==> config.mk <==
export PLATFORM = ihp-sg13g2
export DESIGN_NAME = dram_bit_reader
export DESIGN_NICKNAME = d
export VERILOG_FILES = /design/src/rtl/dram_bit_reader.sv
export SDC_FILE = /design/constraint.sdc
export NUM_CORES = 1
export LEC_CHECK = 0
export BUFFER_PORTS_ARGS = -buffer_cell sg13g2_buf_2
export CAP_MARGIN = 10
export CORE_MARGIN = 20
export CORE_UTILIZATION = 40
export DETAILED_ROUTE_END_ITERATION = 12
export PLACE_DENSITY = 0.63
export SYNTH_ARGS = -nofsm -noshare
export SYNTH_HDL_FRONTEND = slang
export SYNTH_SLANG_ARGS = --single-unit
==> constraint.sdc <==
create_clock -name CLK -period 2.83 [get_ports CLK]
set_input_delay 0.283 -clock CLK [delete_from_list [all_inputs] [get_ports CLK]]
set_output_delay 0.283 -clock CLK [all_outputs]
set_load 0.005 [all_outputs]
==> src/rtl/dram_bit_reader.sv <==
// Read-side sequencer for a 512 x 1-bit distributed RAM: walks the address,
// packs the async read bit LSB-first into words and streams them out valid/ready.
module dram_bit_reader #(
  parameter int ADDR_W = 9,
  parameter int WORD_W = 8,
  parameter int CNT_W  = 7
) (
  input  logic              CLK,
  input  logic              CLR,
  input  logic              START,
  input  logic [ADDR_W-1:0] START_ADDR,
  input  logic [CNT_W-1:0]  WORD_CNT,
  output logic [ADDR_W-1:0] RAM_A,
  input  logic              RAM_O,
  output logic              M_VALID,
  input  logic              M_READY,
  output logic [WORD_W-1:0] M_DATA,
  output logic              BUSY,
  output logic              DONE
);

  localparam int BIT_W = (WORD_W > 1) ? $clog2(WORD_W) : 1;

  typedef enum logic [1:0] {IDLE, FETCH, HOLD} state_t;

  state_t             state;
  state_t             state_next;
  logic [BIT_W-1:0]   bit_idx;
  logic [CNT_W-1:0]   words_left;
  logic               last_bit;

  assign last_bit = (bit_idx == BIT_W'(WORD_W - 1));
  assign BUSY     = (state != IDLE);

  always_ff @(posedge CLK or posedge CLR) begin
    if (CLR) state <= IDLE;
    else     state <= state_next;
  end

  always_comb begin
    state_next = state;
    case (state)
      IDLE:    if (START && (WORD_CNT != '0)) state_next = FETCH;
      FETCH:   if (last_bit) state_next = HOLD;
      HOLD:    if (M_VALID && M_READY) state_next = (words_left != '0) ? FETCH : IDLE;
      default: state_next = IDLE;
    endcase
  end

  // Datapath; the RAM read is asynchronous, so the bit at RAM_A is captured
  // on the same edge that advances the address.
  always_ff @(posedge CLK or posedge CLR) begin
    if (CLR) begin
      RAM_A      <= '0;
      M_DATA     <= '0;
      M_VALID    <= 1'b0;
      DONE       <= 1'b0;
      bit_idx    <= '0;
      words_left <= '0;
    end else begin
      DONE <= 1'b0;
      case (state)
        IDLE: begin
          if (START) begin
            if (WORD_CNT != '0) begin
              RAM_A      <= START_ADDR;
              words_left <= WORD_CNT;
              bit_idx    <= '0;
            end else begin
              DONE <= 1'b1;
            end
          end
        end
        FETCH: begin
          M_DATA[bit_idx] <= RAM_O;
          RAM_A           <= RAM_A + ADDR_W'(1);
          if (last_bit) begin
            M_VALID    <= 1'b1;
            words_left <= words_left - CNT_W'(1);
            bit_idx    <= '0;
          end else begin
            bit_idx <= bit_idx + BIT_W'(1);
          end
        end
        HOLD: begin
          if (M_VALID && M_READY) begin
            M_VALID <= 1'b0;
            bit_idx <= '0;
            if (words_left == '0) DONE <= 1'b1;
          end
        end
        default: ;
      endcase
    end
  end

endmodule
# Yosys cells after proc, flatten, opt, wreduce, memory -nomap -nowiden

Cells that the tools add are included.

Mux-type cells: 28
Magnitude comparators: 2
Add/sub/neg operators: 3
Equality and inequality tests: 8
Reduce and logical (&&, ||, !) cells: 16

Operator list:

| operator                                                          | number |
|---|---|
| 2-to-1 mux 7 bit                                                  | 3 |
| 2-to-1 mux 9 bit                                                  | 2 |
| case mux 9 bit (2 select lines)                                   | 1 |
| case mux 7 bit (2 select lines)                                   | 1 |
| nonzero test 7 bit                                                | 2 |
| 2-to-1 mux 3 bit                                                  | 4 |
| inequality test 2 bit, second input constant                      | 5 |
| adder 9 x 1 -> 9 bit, second input constant                       | 1 |
| case mux 3 bit (3 select lines)                                   | 1 |
| AND reduction 3 bit                                               | 3 |
| bitwise mux 8 bit                                                 | 1 |
| 2-to-1 mux 1 bit                                                  | 8 |
| AND reduction 4 bit                                               | 2 |
| logical NOT 7 bit                                                 | 1 |
| subtractor 7 x 1 -> 7 bit, second input constant                  | 1 |
| 2-to-1 mux 2 bit                                                  | 3 |
| case mux 2 bit (3 select lines)                                   | 1 |
| nonzero test 2 bit                                                | 3 |
| less-than comparator 3 x 4 -> 1 bit, second input constant        | 1 |
| case mux 1 bit (2 select lines)                                   | 2 |
| adder 3 x 1 -> 3 bit, second input constant                       | 1 |
| demux 1 bit (select 3 bit)                                        | 1 |
| == test 3 bit, second input constant                              | 1 |
| greater-or-equal comparator 3 x 1 -> 1 bit, second input constant | 1 |
| other kinds (5)                                                   | 7 |

Register bits after elaboration: 31
Input bits: 21
Output and inout bits: 20

# Logic depth before layout (Yosys ltp)

Gate-level depths: netlist (run 1).

Depth in word-level cells: 5
Depth in mapped cells: 7

# Worst setup path after synthesis (run 1)

OpenSTA, ideal clock, no wires.

Kind: input to register
Start: input port WORD_CNT[2]
End: register words_left[5]
Arrival: 0.951 ns
Setup slack: 1.741 ns
Library setup time: 0.138 ns
Cell stages on the path: 5
Path buffers: 1
Required time: 2.692 ns
Cell sequence: nor4_2 -> a21oi_2 -> a21o_1 -> buf_4 -> a221oi_1

Longest elaborated chain between the ends: 3

RTL lines:

| what                                   | RTL line | text |
|---|---|---|
| start, declared                        | 12       | `input logic [CNT_W-1:0] WORD_CNT,` |
| nonzero test 7 bit                     | 65       | `if (WORD_CNT != '0) begin` |
| inequality test 2 bit (no source line) | n/a      |  |
| AND reduction 4 bit (no source line)   | n/a      |  |
| end signal, assigned                   | 79       | `words_left <= words_left - CNT_W'(1);` |
| end, declared                          | 29       | `logic [CNT_W-1:0] words_left;` |

No other way between the ends.
A chain may end at the register's enable or synchronous reset.

# Worst setup path in the final report (run 1)

Start: register state[0]
End: output port BUSY

Longest elaborated chain between the ends: 1

RTL lines:

| what                   | RTL line | text |
|---|---|---|
| start, declared        | 26       | `state_t state;` |
| start signal, assigned | 37       | `else state <= state_next;` |
| nonzero test 2 bit     | 33       | `assign BUSY = (state != IDLE);` |
| end, declared          | 18       | `output logic BUSY,` |

No other way between the ends.

==> results of run 1 <==
[power groups by stage]
stage | sequential, µW | clock, µW | combinational [µW]
2_1_floorplan | 923 | 0 | 382
3_3_place_gp | 950 | 0 | 558
3_5_place_dp | 950 | 0 | 560
4_1_cts | 944 | 228 | 563
5_1_grt | 961 | 251 | 624
6_report | 944 | 222 | 558
[cell usage in the layout, fill, tap and decap left out, types with 11 or more instances in the layout]
cell type | Yosys | routed
nand3_1 | 11 | 11
o21ai_1 | 22 | 22
nor2_1 | 16 | 16
inv_1 | 17 | 18
dfrbpq_1 | 31 | 31
buf_1 | 6 | 13
nor3_1 | 13 | 13
a21oi_1 | 11 | 11
buf_2 | 4 | 40
nand2_1 | 12 | 12
[worst max-delay path: cells and delay by family (launching register included)]
kind,cells,cell delay [ns]
flip-flops,1,0.21
AND/OR/NAND/NOR,1,0.25
buffers and inverters,4,0.60
[layer usage]
layer	share of wire	vias to the layer above	track usage
Metal4	0.028	3	0.00277
Metal1	-	866	-
Metal5	0.0012	-	0
Metal2	0.53	783	0.144
Metal3	0.44	32	0.0915
[state kept, by name (all words and copies together), names as in the netlist]
name and flops:
RAM_A 9, M_DATA 8, words_left 7, bit_idx 3, state 2, DONE 1
M_VALID 1
[cell type report]
class / instances / area [µm²]
multi-input combinational: 145 / 1510
inverter: 17 / 92.5
sequential: 31 / 1520
fill: 476 / 4050
clock inverter: 1 / 5.44
timing repair buffer: 53 / 457
clock buffer: 9 / 131
[metrics by stage]
step	util	cells	instance area (µm²)	power, µW
final	0.479	256	3720	1720
after global placement	0.461	246	3580	1510
after global routing	0.479	256	3720	1840
after detailed placement	0.461	246	3580	1510
after floorplan	-	205	3230	1310
after CTS	0.479	256	3720	1730
[cell families (layout without fill, tap and decap cells)]
kind of cell	after synthesis	after routing
xor+xnor	1	1
compound gates	55	55
buf+inv	29	80
simple gates	81	81
flops	31	31
mux	8	8
[path summary, 6_finish.rpt]
path,endpoint,slack [ns],cells after the start
setup / recovery,BUSY,1.26,5
setup reg to reg,RAM_A[0],1.41,6
max in group asynchronous,words_left[3],2.00,4
hold reg to reg,M_DATA[5],0.32,1
hold / removal,RAM_A[7],0.23,3
min in group asynchronous,M_DATA[3],0.29,2
==> out/results.md, run 1 <==
| Quantity | Reported |
| --- | --- |
| Synth area leader | dfrbpq_1 |
| CTS resizes | 0 |
| Clock buffer count from CTS | 9 |
| Post-route antenna net violation count | 0 |
| Prevailing post-synth register cell | dfrbpq_1 |
| Pins over their slew limit | 0 |
| Portion of netlist area occupied by mux cells | 0.0449 |
| Top area cells in the synthesized netlist | dfrbpq_1 47%, o21ai_1 6.2%, mux2_1 4.5% |
| Total length of routed Metal4 wires | 190 µm |
| Mapped Area | 3230 µm² |
| XOR/XNOR share of the synthesized area | 0.00449 |
| Total of endpoints with negative setup slack in the final report | 0 |
| Leading cell type by number of instances after synthesis | dfrbpq_1 |
| Global-route usage over all layers | 0.0577 |
| Result of the run | finished clean |
| Total internal power | 1220 µW |
| Sequential cell area fraction in the yosys report | 0.470 |
| CTS root buf | buf_4 |
| Max Buffers Root-to-Sink | 2 |
| Simple logic cell fraction of the synthesized area | 0.236 |
| Synthesized-area fraction occupied by ao, oa, aoi and oai cells | 0.182 |
| Number of buffers inserted by port buffering | 40 |
| First-pass DRT Iterations | 4 |
| Peak per-stage delay on the critical path | 0.25 ns |
| Final nets | 278 |
| Logic gate share of total power | 0.324 |
| Clk pin slew, worst setup/hold paths | 0.04 ns |
| Worst slew margin relative to its limit | 0.783 |
| Final Hold Fails | 0 |
| Highest ir drop seen on vdd | 0.00323 V |
| Synth top cells by count | 31 x dfrbpq_1, 22 x o21ai_1, 17 x inv_1, 16 x nor2_1, 13 x nor3_1 |
| Standard-cell rows | 23 |
| Count of pins on the block boundary | 41 |
| Required time worst endpoint | 2.55 ns |
| Worst clock skew on the final layout | 0.00342 ns |
| Number of warnings reported in the yosys synthesis log | 1 |
| Net Sw Frac | 0.291 |
| Share of total power in sequential cells | 0.548 |
| Pre-CTS WS | 1.45 ns |
| Antenna diode count | 0 |
| Tightest Pin Transition | 0.543 ns |
| Setup Buffers After CTS | 0 |
| Final routed DRC violation total | 0 |
| Setup TNS | 0 ns |
| Launch point of the worst reg-to-reg path | state[0] |
| Wire length on Metal2 | 3610 µm |
| Horizontal die dimension | 130 µm |
| Quantity of hold-fixing buffers added after cts | 0 |
| Post-synthesis area per instance | 15.8 µm² |
| Highest net fanout along the worst path | 8 |
| FF+latch count, synth | 31 |
| Arrival time at the worst endpoint | 1.29 ns |
| Latest clock arrival within the worst-skew pair | 0.23 ns |
| Period utilisation layout | 0.555 |
| Net switching power of the design | 502 µW |
| Maximum number of pins on one net before global-route repair | 9 |
| Number of max-fanout violations in the final report | 0 |
| Power per Cell Area | 464 nW/µm² |
| Average detailed-routed wire length per instance | 26.8 µm |
| Post-DP HPWL | 5310 µm |
| Vias after detailed routing | 1,684 |
| Share of layout cells above drive strength 1 | 0.203 |
| Max-cap violations | 0 |
| Startpoint of the worst hold path | START_ADDR[7] |
| Synthesis-to-finish area growth | 15.0% |
| Unrepaired setup endpoints after global routing | no |
| Final critical delay including setup and external delays | 1.57 ns |
| Die height | 130 µm |
| Worst hold path type | in -> reg |
| Proportion of netlist area held by the largest area contributor | 0.470 |
| Cell count after synthesis | 205 |
| Unique cell type count in the Yosys netlist | 28 |
| Most Frequent Cell on Critical Path | buf_1 |
| Clock tree from TritonCTS | built |
| Starting DRT DRC Count | 95 |
| Number of sinks on the clock net | 31 |
| Wire length of the first global-routing pass | 10,700 µm |
| Critical path type | reg -> out |
| CP cell instances | buf_1 > nor2_1 > buf_1 > inv_1 > buf_2 |
| Total grt overflow | 0 |
| Crit end category | output port |
| Post-route worst hold slack | 0.232 ns |
| Launch point of the worst path | state[0] |
| Synthesized netlist net count | 226 |
| Antenna violations before repair | 0 |
| Main combinational cell family by area after synthesis | simple AND/OR/NAND/NOR gates |
| CORE AREA | 7760 µm² |
| # Taps | 0 |
| Final RePlAce weighted congestion | 0.504 |
| Part of the power in the clock network | 0.129 |
| Lkg Pwr | 0.268 µW |
| Critical-path top delay cell | nor2_1 |
| H-Tree Level Count | 3 |
| Crit path setup slack, layout | 1.26 ns |
| Ratio of routed vias to standard cells | 6.58 |
| Routed wire length | 6860 µm |
| Area of the die | 16,900 µm² |
| Setup crit start kind | flop |
| Starting Density | 0.416 |
| Metal3 WL | 3050 µm |
| Maximum clock rate | 0.636 GHz |
| Number of global-route vias before repair | 1,713 |
(Power assumes the default switching activity.)
==> run 2: changes to the inputs <==
PLACE_DENSITY = 0.65   (was 0.63)
clock period = 1.4 ns   (was 2.83 ns; I/O delays follow)
==> out/results.md, run 2 (synthesized netlist as in run 1, its figures left out) <==
| Quantity | Reported |
| --- | --- |
| Clock buffer count from CTS | 9 |
| Arrival time at the worst endpoint | 1.31 ns |
| Share of layout cells above drive strength 1 | 0.209 |
| Kind of cell adding the most delay to the critical path | simple AND/OR/NAND/NOR gates |
| CORE AREA | 7760 µm² |
| Highest ir drop seen on vdd | 0.00837 V |
| Critical path buffer and inverter count | 1 |
| CTS resizes | 0 |
| Wire length of the first global-routing pass | 10,800 µm |
| Number of global-route vias before repair | 1,722 |
| Biggest register | RAM_A |
| H-Tree Level Count | 3 |
| Lkg Pwr | 0.262 µW |
| Clk pin slew, worst setup/hold paths | 0.04 ns |
| Total cell area at the placement stage | 3640 µm² |
| Synthesis-to-finish area growth | 16.9% |
| Net Sw Frac | 0.290 |
| Post-DP HPWL | 5270 µm |
| Average detailed-routed wire length per instance | 26.1 µm |
| Peak per-stage delay on the critical path | 0.26 ns |
| Max Buffers Root-to-Sink | 2 |
| Highest net fanout along the worst path | 8 |
| Largest register FFs | 9 |
| Crit end category | flop |
| Leading cell type in the layout, fill and taps excluded | buf_2 |
| CTS root buf | buf_4 |
| Logic gate share of total power | 0.329 |
| Most frequent cells in the layout | 42 x buf_2, 31 x dfrbpq_1, 22 x o21ai_1 |
| Power after layout | 3520 µW |
| Required time worst endpoint | 1.49 ns |
| Unrepaired setup endpoints after global routing | no |
| CP cell instances | buf_1 > nand3b_1 > or4_1 > or2_1 > a221oi_1 |
| Die height | 130 µm |
| Power per Cell Area | 932 nW/µm² |
| Quantity of hold-fixing buffers added after cts | 0 |
| Area of the die | 16,900 µm² |
| Post-route worst hold slack | 0.0956 ns |
| Period utilisation layout | 0.875 |
| Standard-cell rows | 23 |
| Routed wire length | 6860 µm |
| Antenna diode count | 0 |
| Global-route usage over all layers | 0.0575 |
| Critical path type | reg -> reg |
| Worst slew margin relative to its limit | 0.890 |
| Worst hold path type | in -> reg |
| Total of endpoints with negative setup slack in the final report | 0 |
| Register-to-register setup slack | 0.18 ns |
| # Taps | 0 |
| Net switching power of the design | 1020 µW |
| Critical-path top delay cell | dfrbpq_1 |
| Total length of routed Metal4 wires | 131 µm |
| Ratio of routed vias to standard cells | 6.38 |
| Result of the run | finished clean |
| Count of pins on the block boundary | 41 |
| Largest regs | RAM_A: 9 flops, M_DATA: 8 flops, words_left: 7 flops |
| Final critical delay including setup and external delays | 1.22 ns |
| Post-layout utilization of the core | 0.487 |
| Final Hold Fails | 0 |
| Number of max-fanout violations in the final report | 0 |
| Tightest Pin Transition | 0.275 ns |
| Setup Buffers After CTS | 0 |
| Setup TNS | 0 ns |
| Share of total power in sequential cells | 0.543 |
| Number of sinks on the clock net | 31 |
| Antenna violations before repair | 0 |
| Total grt overflow | 0 |
| Final RePlAce weighted congestion | 0.509 |
| First-pass DRT Iterations | 4 |
| Worst clock skew on the final layout | 0.00616 ns |
| Final standard cell area without fillers | 3780 µm² |
| Metal3 WL | 3120 µm |
| Final routed DRC violation total | 0 |
| Pins over their slew limit | 0 |
| Max-cap violations | 0 |
| Setup crit start kind | flop |
| Number of buffers inserted by port buffering | 40 |
| Starting DRT DRC Count | 146 |
| Maximum clock rate | 0.817 GHz |
| Maximum number of pins on one net before global-route repair | 9 |
| Vias after detailed routing | 1,679 |
| Horizontal die dimension | 130 µm |
| Wire length on Metal2 | 3610 µm |
| Post-route antenna net violation count | 0 |
| Latest clock arrival within the worst-skew pair | 0.23 ns |
| Total internal power | 2500 µW |
| Part of the power in the clock network | 0.128 |
| Clock tree from TritonCTS | built |
| Starting Density | 0.416 |
| Final nets | 285 |
## run 2: power groups by stage
stage	Sequential, µW	Clock [µW]	Combinational (µW)
after global routing	1950	505	1300
final	1910	449	1160
after global placement	1920	0	1150
after CTS	1910	468	1170
after floorplan	1870	0	772
after detailed placement	1930	0	1160
## run 2: layer usage
metal / GRT usage / up-vias / part of all wire
Metal5: 0 / - / 0
Metal4: 0 / 0 / 0.019
Metal3: 0.0903 / 38 / 0.45
Metal2: 0.147 / 761 / 0.53
Metal1: - / 880 / -
## run 2: worst min-delay path: cells and delay by family
family / cells / cell delay [ns]
compound gates: 1 / 0.06
buf+inv: 2 / 0.09
## run 2: final timing paths
kind	endpoint	from	cells after the start
hold reg to reg	M_DATA[6]	M_DATA[6]	1
setup reg to reg	RAM_A[8]	state[0]	5
max in group asynchronous	words_left[5]	CLR	3
min in group asynchronous	RAM_A[8]	CLR	2
setup / recovery	RAM_A[8]	state[0]	5
hold / removal	RAM_A[7]	START_ADDR[7]	3
## run 2: final cells by class
cell class	count	area, µm²
Clock buffer	9	131
Multi-Input combinational cell	145	1510
Sequential cell	31	1520
Fill cell	490	3980
Timing Repair Buffer	60	519
Clock inverter	1	5.44
Inverter	17	92.5
## run 2: metrics by stage
step	instances	setup WS (ns)
2_1_floorplan	205	0.397
3_3_place_gp	253	0.189
3_5_place_dp	253	0.179
4_1_cts	263	0.197
5_1_grt	263	0.103
6_report	263	0.175
==> run 3: changes to the inputs <==
GPL_ROUTABILITY_DRIVEN = 0   (was unset)
MAX_ROUTING_LAYER = Metal4   (was unset)
==> out/results.md, run 3 (synthesized netlist as in run 1, its figures left out) <==
| Quantity | Reported |
| --- | --- |
| Critical path buffer and inverter count | 1 |
| Wire length of the first global-routing pass | 10,900 µm |
| Antenna violations before repair | 0 |
| Crit end category | flop |
| Required time worst endpoint | 1.49 ns |
| Number of sinks on the clock net | 31 |
| Total area of multi-input combinational cells | 1510 µm² |
| Fillcell total | 490 |
| Count of pins on the block boundary | 41 |
| Ratio of routed vias to standard cells | 6.35 |
| Vias after detailed routing | 1,669 |
| Power per Cell Area | 931 nW/µm² |
| First-pass DRT Iterations | 4 |
| Post-route antenna net violation count | 0 |
| Total internal power | 2500 µW |
| Maximum clock rate | 0.819 GHz |
| Max-cap violations | 0 |
| CTS root buf | buf_4 |
| CORE AREA | 7760 µm² |
| Most frequent cells in the layout | 42 x buf_2, 31 x dfrbpq_1, 22 x o21ai_1 |
| Clock tree from TritonCTS | built |
| Result of the run | finished clean |
| Sequential cell area | 1520 µm² |
| Largest regs | RAM_A: 9 flops, M_DATA: 8 flops, words_left: 7 flops |
| Worst slew margin relative to its limit | 0.890 |
| Share of layout cells above drive strength 1 | 0.209 |
| Starting DRT DRC Count | 126 |
| Final critical delay including setup and external delays | 1.22 ns |
| Global-route usage over all layers | 0.0805 |
| Setup crit start kind | flop |
| Antenna diode count | 0 |
| Critical path type | reg -> reg |
| Crit path setup slack, layout | 0.179 ns |
| Routed wire length | 6830 µm |
| Post-DP HPWL | 5270 µm |
| H-Tree Level Count | 3 |
| Highest ir drop seen on vdd | 0.00834 V |
| # Taps | 0 |
| Total grt overflow | 0 |
| Setup TNS | 0 ns |
| Standard-cell rows | 23 |
| Unrepaired setup endpoints after global routing | no |
| Final routed DRC violation total | 0 |
| Largest register FFs | 9 |
| Number of max-fanout violations in the final report | 0 |
| Share of total power in sequential cells | 0.543 |
| Final standard cell area without fillers | 3780 µm² |
| Final nets | 285 |
| Quantity of hold-fixing buffers added after cts | 0 |
| Kind of cell adding the most delay to the critical path | simple AND/OR/NAND/NOR gates |
| Net Sw Frac | 0.290 |
| Tightest Pin Transition | 0.276 ns |
| Arrival time at the worst endpoint | 1.31 ns |
| Number of buffers inserted by port buffering | 40 |
| Biggest register | RAM_A |
| Worst clock skew on the final layout | 0.00614 ns |
| Number of global-route vias before repair | 1,734 |
| Setup Buffers After CTS | 0 |
| Part of the power in the clock network | 0.128 |
| Starting Density | 0.416 |
| Die height | 130 µm |
| Maximum number of pins on one net before global-route repair | 9 |
| Total of endpoints with negative setup slack in the final report | 0 |
| Post-layout utilization of the core | 0.487 |
| Net switching power of the design | 1020 µW |
| Average detailed-routed wire length per instance | 26.0 µm |
| Highest net fanout along the worst path | 8 |
| Latest clock arrival within the worst-skew pair | 0.22 ns |
| Pre-CTS WS | 0.179 ns |
| Pins over their slew limit | 0 |
| Worst hold path type | in -> reg |
| Area of the die | 16,900 µm² |
| CTS resizes | 0 |
| Lkg Pwr | 0.262 µW |
| Clock buffer count from CTS | 9 |
| Total cell area at the placement stage | 3640 µm² |
| Critical-path top delay cell | dfrbpq_1 |
| Final Hold Fails | 0 |
| Horizontal die dimension | 130 µm |
| Leading cell type in the layout, fill and taps excluded | buf_2 |
| Synthesis-to-finish area growth | 16.9% |
| Clk pin slew, worst setup/hold paths | 0.04 ns |
| Period utilisation layout | 0.872 |
| CP cell instances | buf_1 > nand3b_1 > or4_1 > or2_1 > a221oi_1 |
| Peak per-stage delay on the critical path | 0.26 ns |
| Max Buffers Root-to-Sink | 2 |
| Logic gate share of total power | 0.329 |
run 3: cell counts in the layout (fill, tap and decap cells not counted):
No cell type changed its count.
run 3: final cells by class:
class | instances | share of cell area
clock buffers | 9 | 0.0346
clock inverters | 1 | 0.00144
inverters | 17 | 0.0245
multi-input cells | 145 | 0.400
flip-flops and latches | 31 | 0.402
repair buffers | 60 | 0.137
run 3: path summary, 6_finish.rpt:
path	start	to	slack, ns	depth (start not counted)
max	state[0]	RAM_A[8]	0.18	5
min	START_ADDR[7]	RAM_A[7]	0.1	3
max reg2reg	state[0]	RAM_A[8]	0.18	5
min reg2reg	M_DATA[6]	M_DATA[6]	0.32	1
max in group asynchronous	CLR	words_left[5]	0.83	3
min in group asynchronous	CLR	RAM_A[8]	0.25	2
run 3: power groups by stage:
stage	clock, µW	sequential (µW)	combinational (µW)
floorplan	0	1870	772
global placement	0	1920	1150
detailed placement	0	1930	1160
CTS	468	1910	1170
global route	505	1950	1300
finish	450	1910	1160
run 3: worst register-to-register path: cells and delay by family, from the launching register on:
family / cells / stage delay [ns]
DFF: 1 / 0.26
and+or+nand+nor: 3 / 0.55
buffers and inverters: 1 / 0.17
AOI/OAI and AO/OA: 1 / 0.11
run 3: per-layer routing:
layer,vias to the layer above,global-route usage,wire length [µm]
Metal4,0,0,122
Metal5,-,-,0
Metal3,31,0.0894,3100
Metal1,879,-,-
Metal2,759,0.149,3600
run 3: stage by stage:
| step | instances | hold slack [ns] | total power [µW] |
|---|---|---|---|
| 2_1_floorplan | 205 | 0.249 | 2640 |
| 3_3_place_gp | 253 | 0.307 | 3070 |
| 3_5_place_dp | 253 | 0.310 | 3080 |
| 4_1_cts | 263 | 0.0849 | 3550 |
| 5_1_grt | 263 | 0.0859 | 3750 |
| 6_report | 263 | 0.0955 | 3520 |
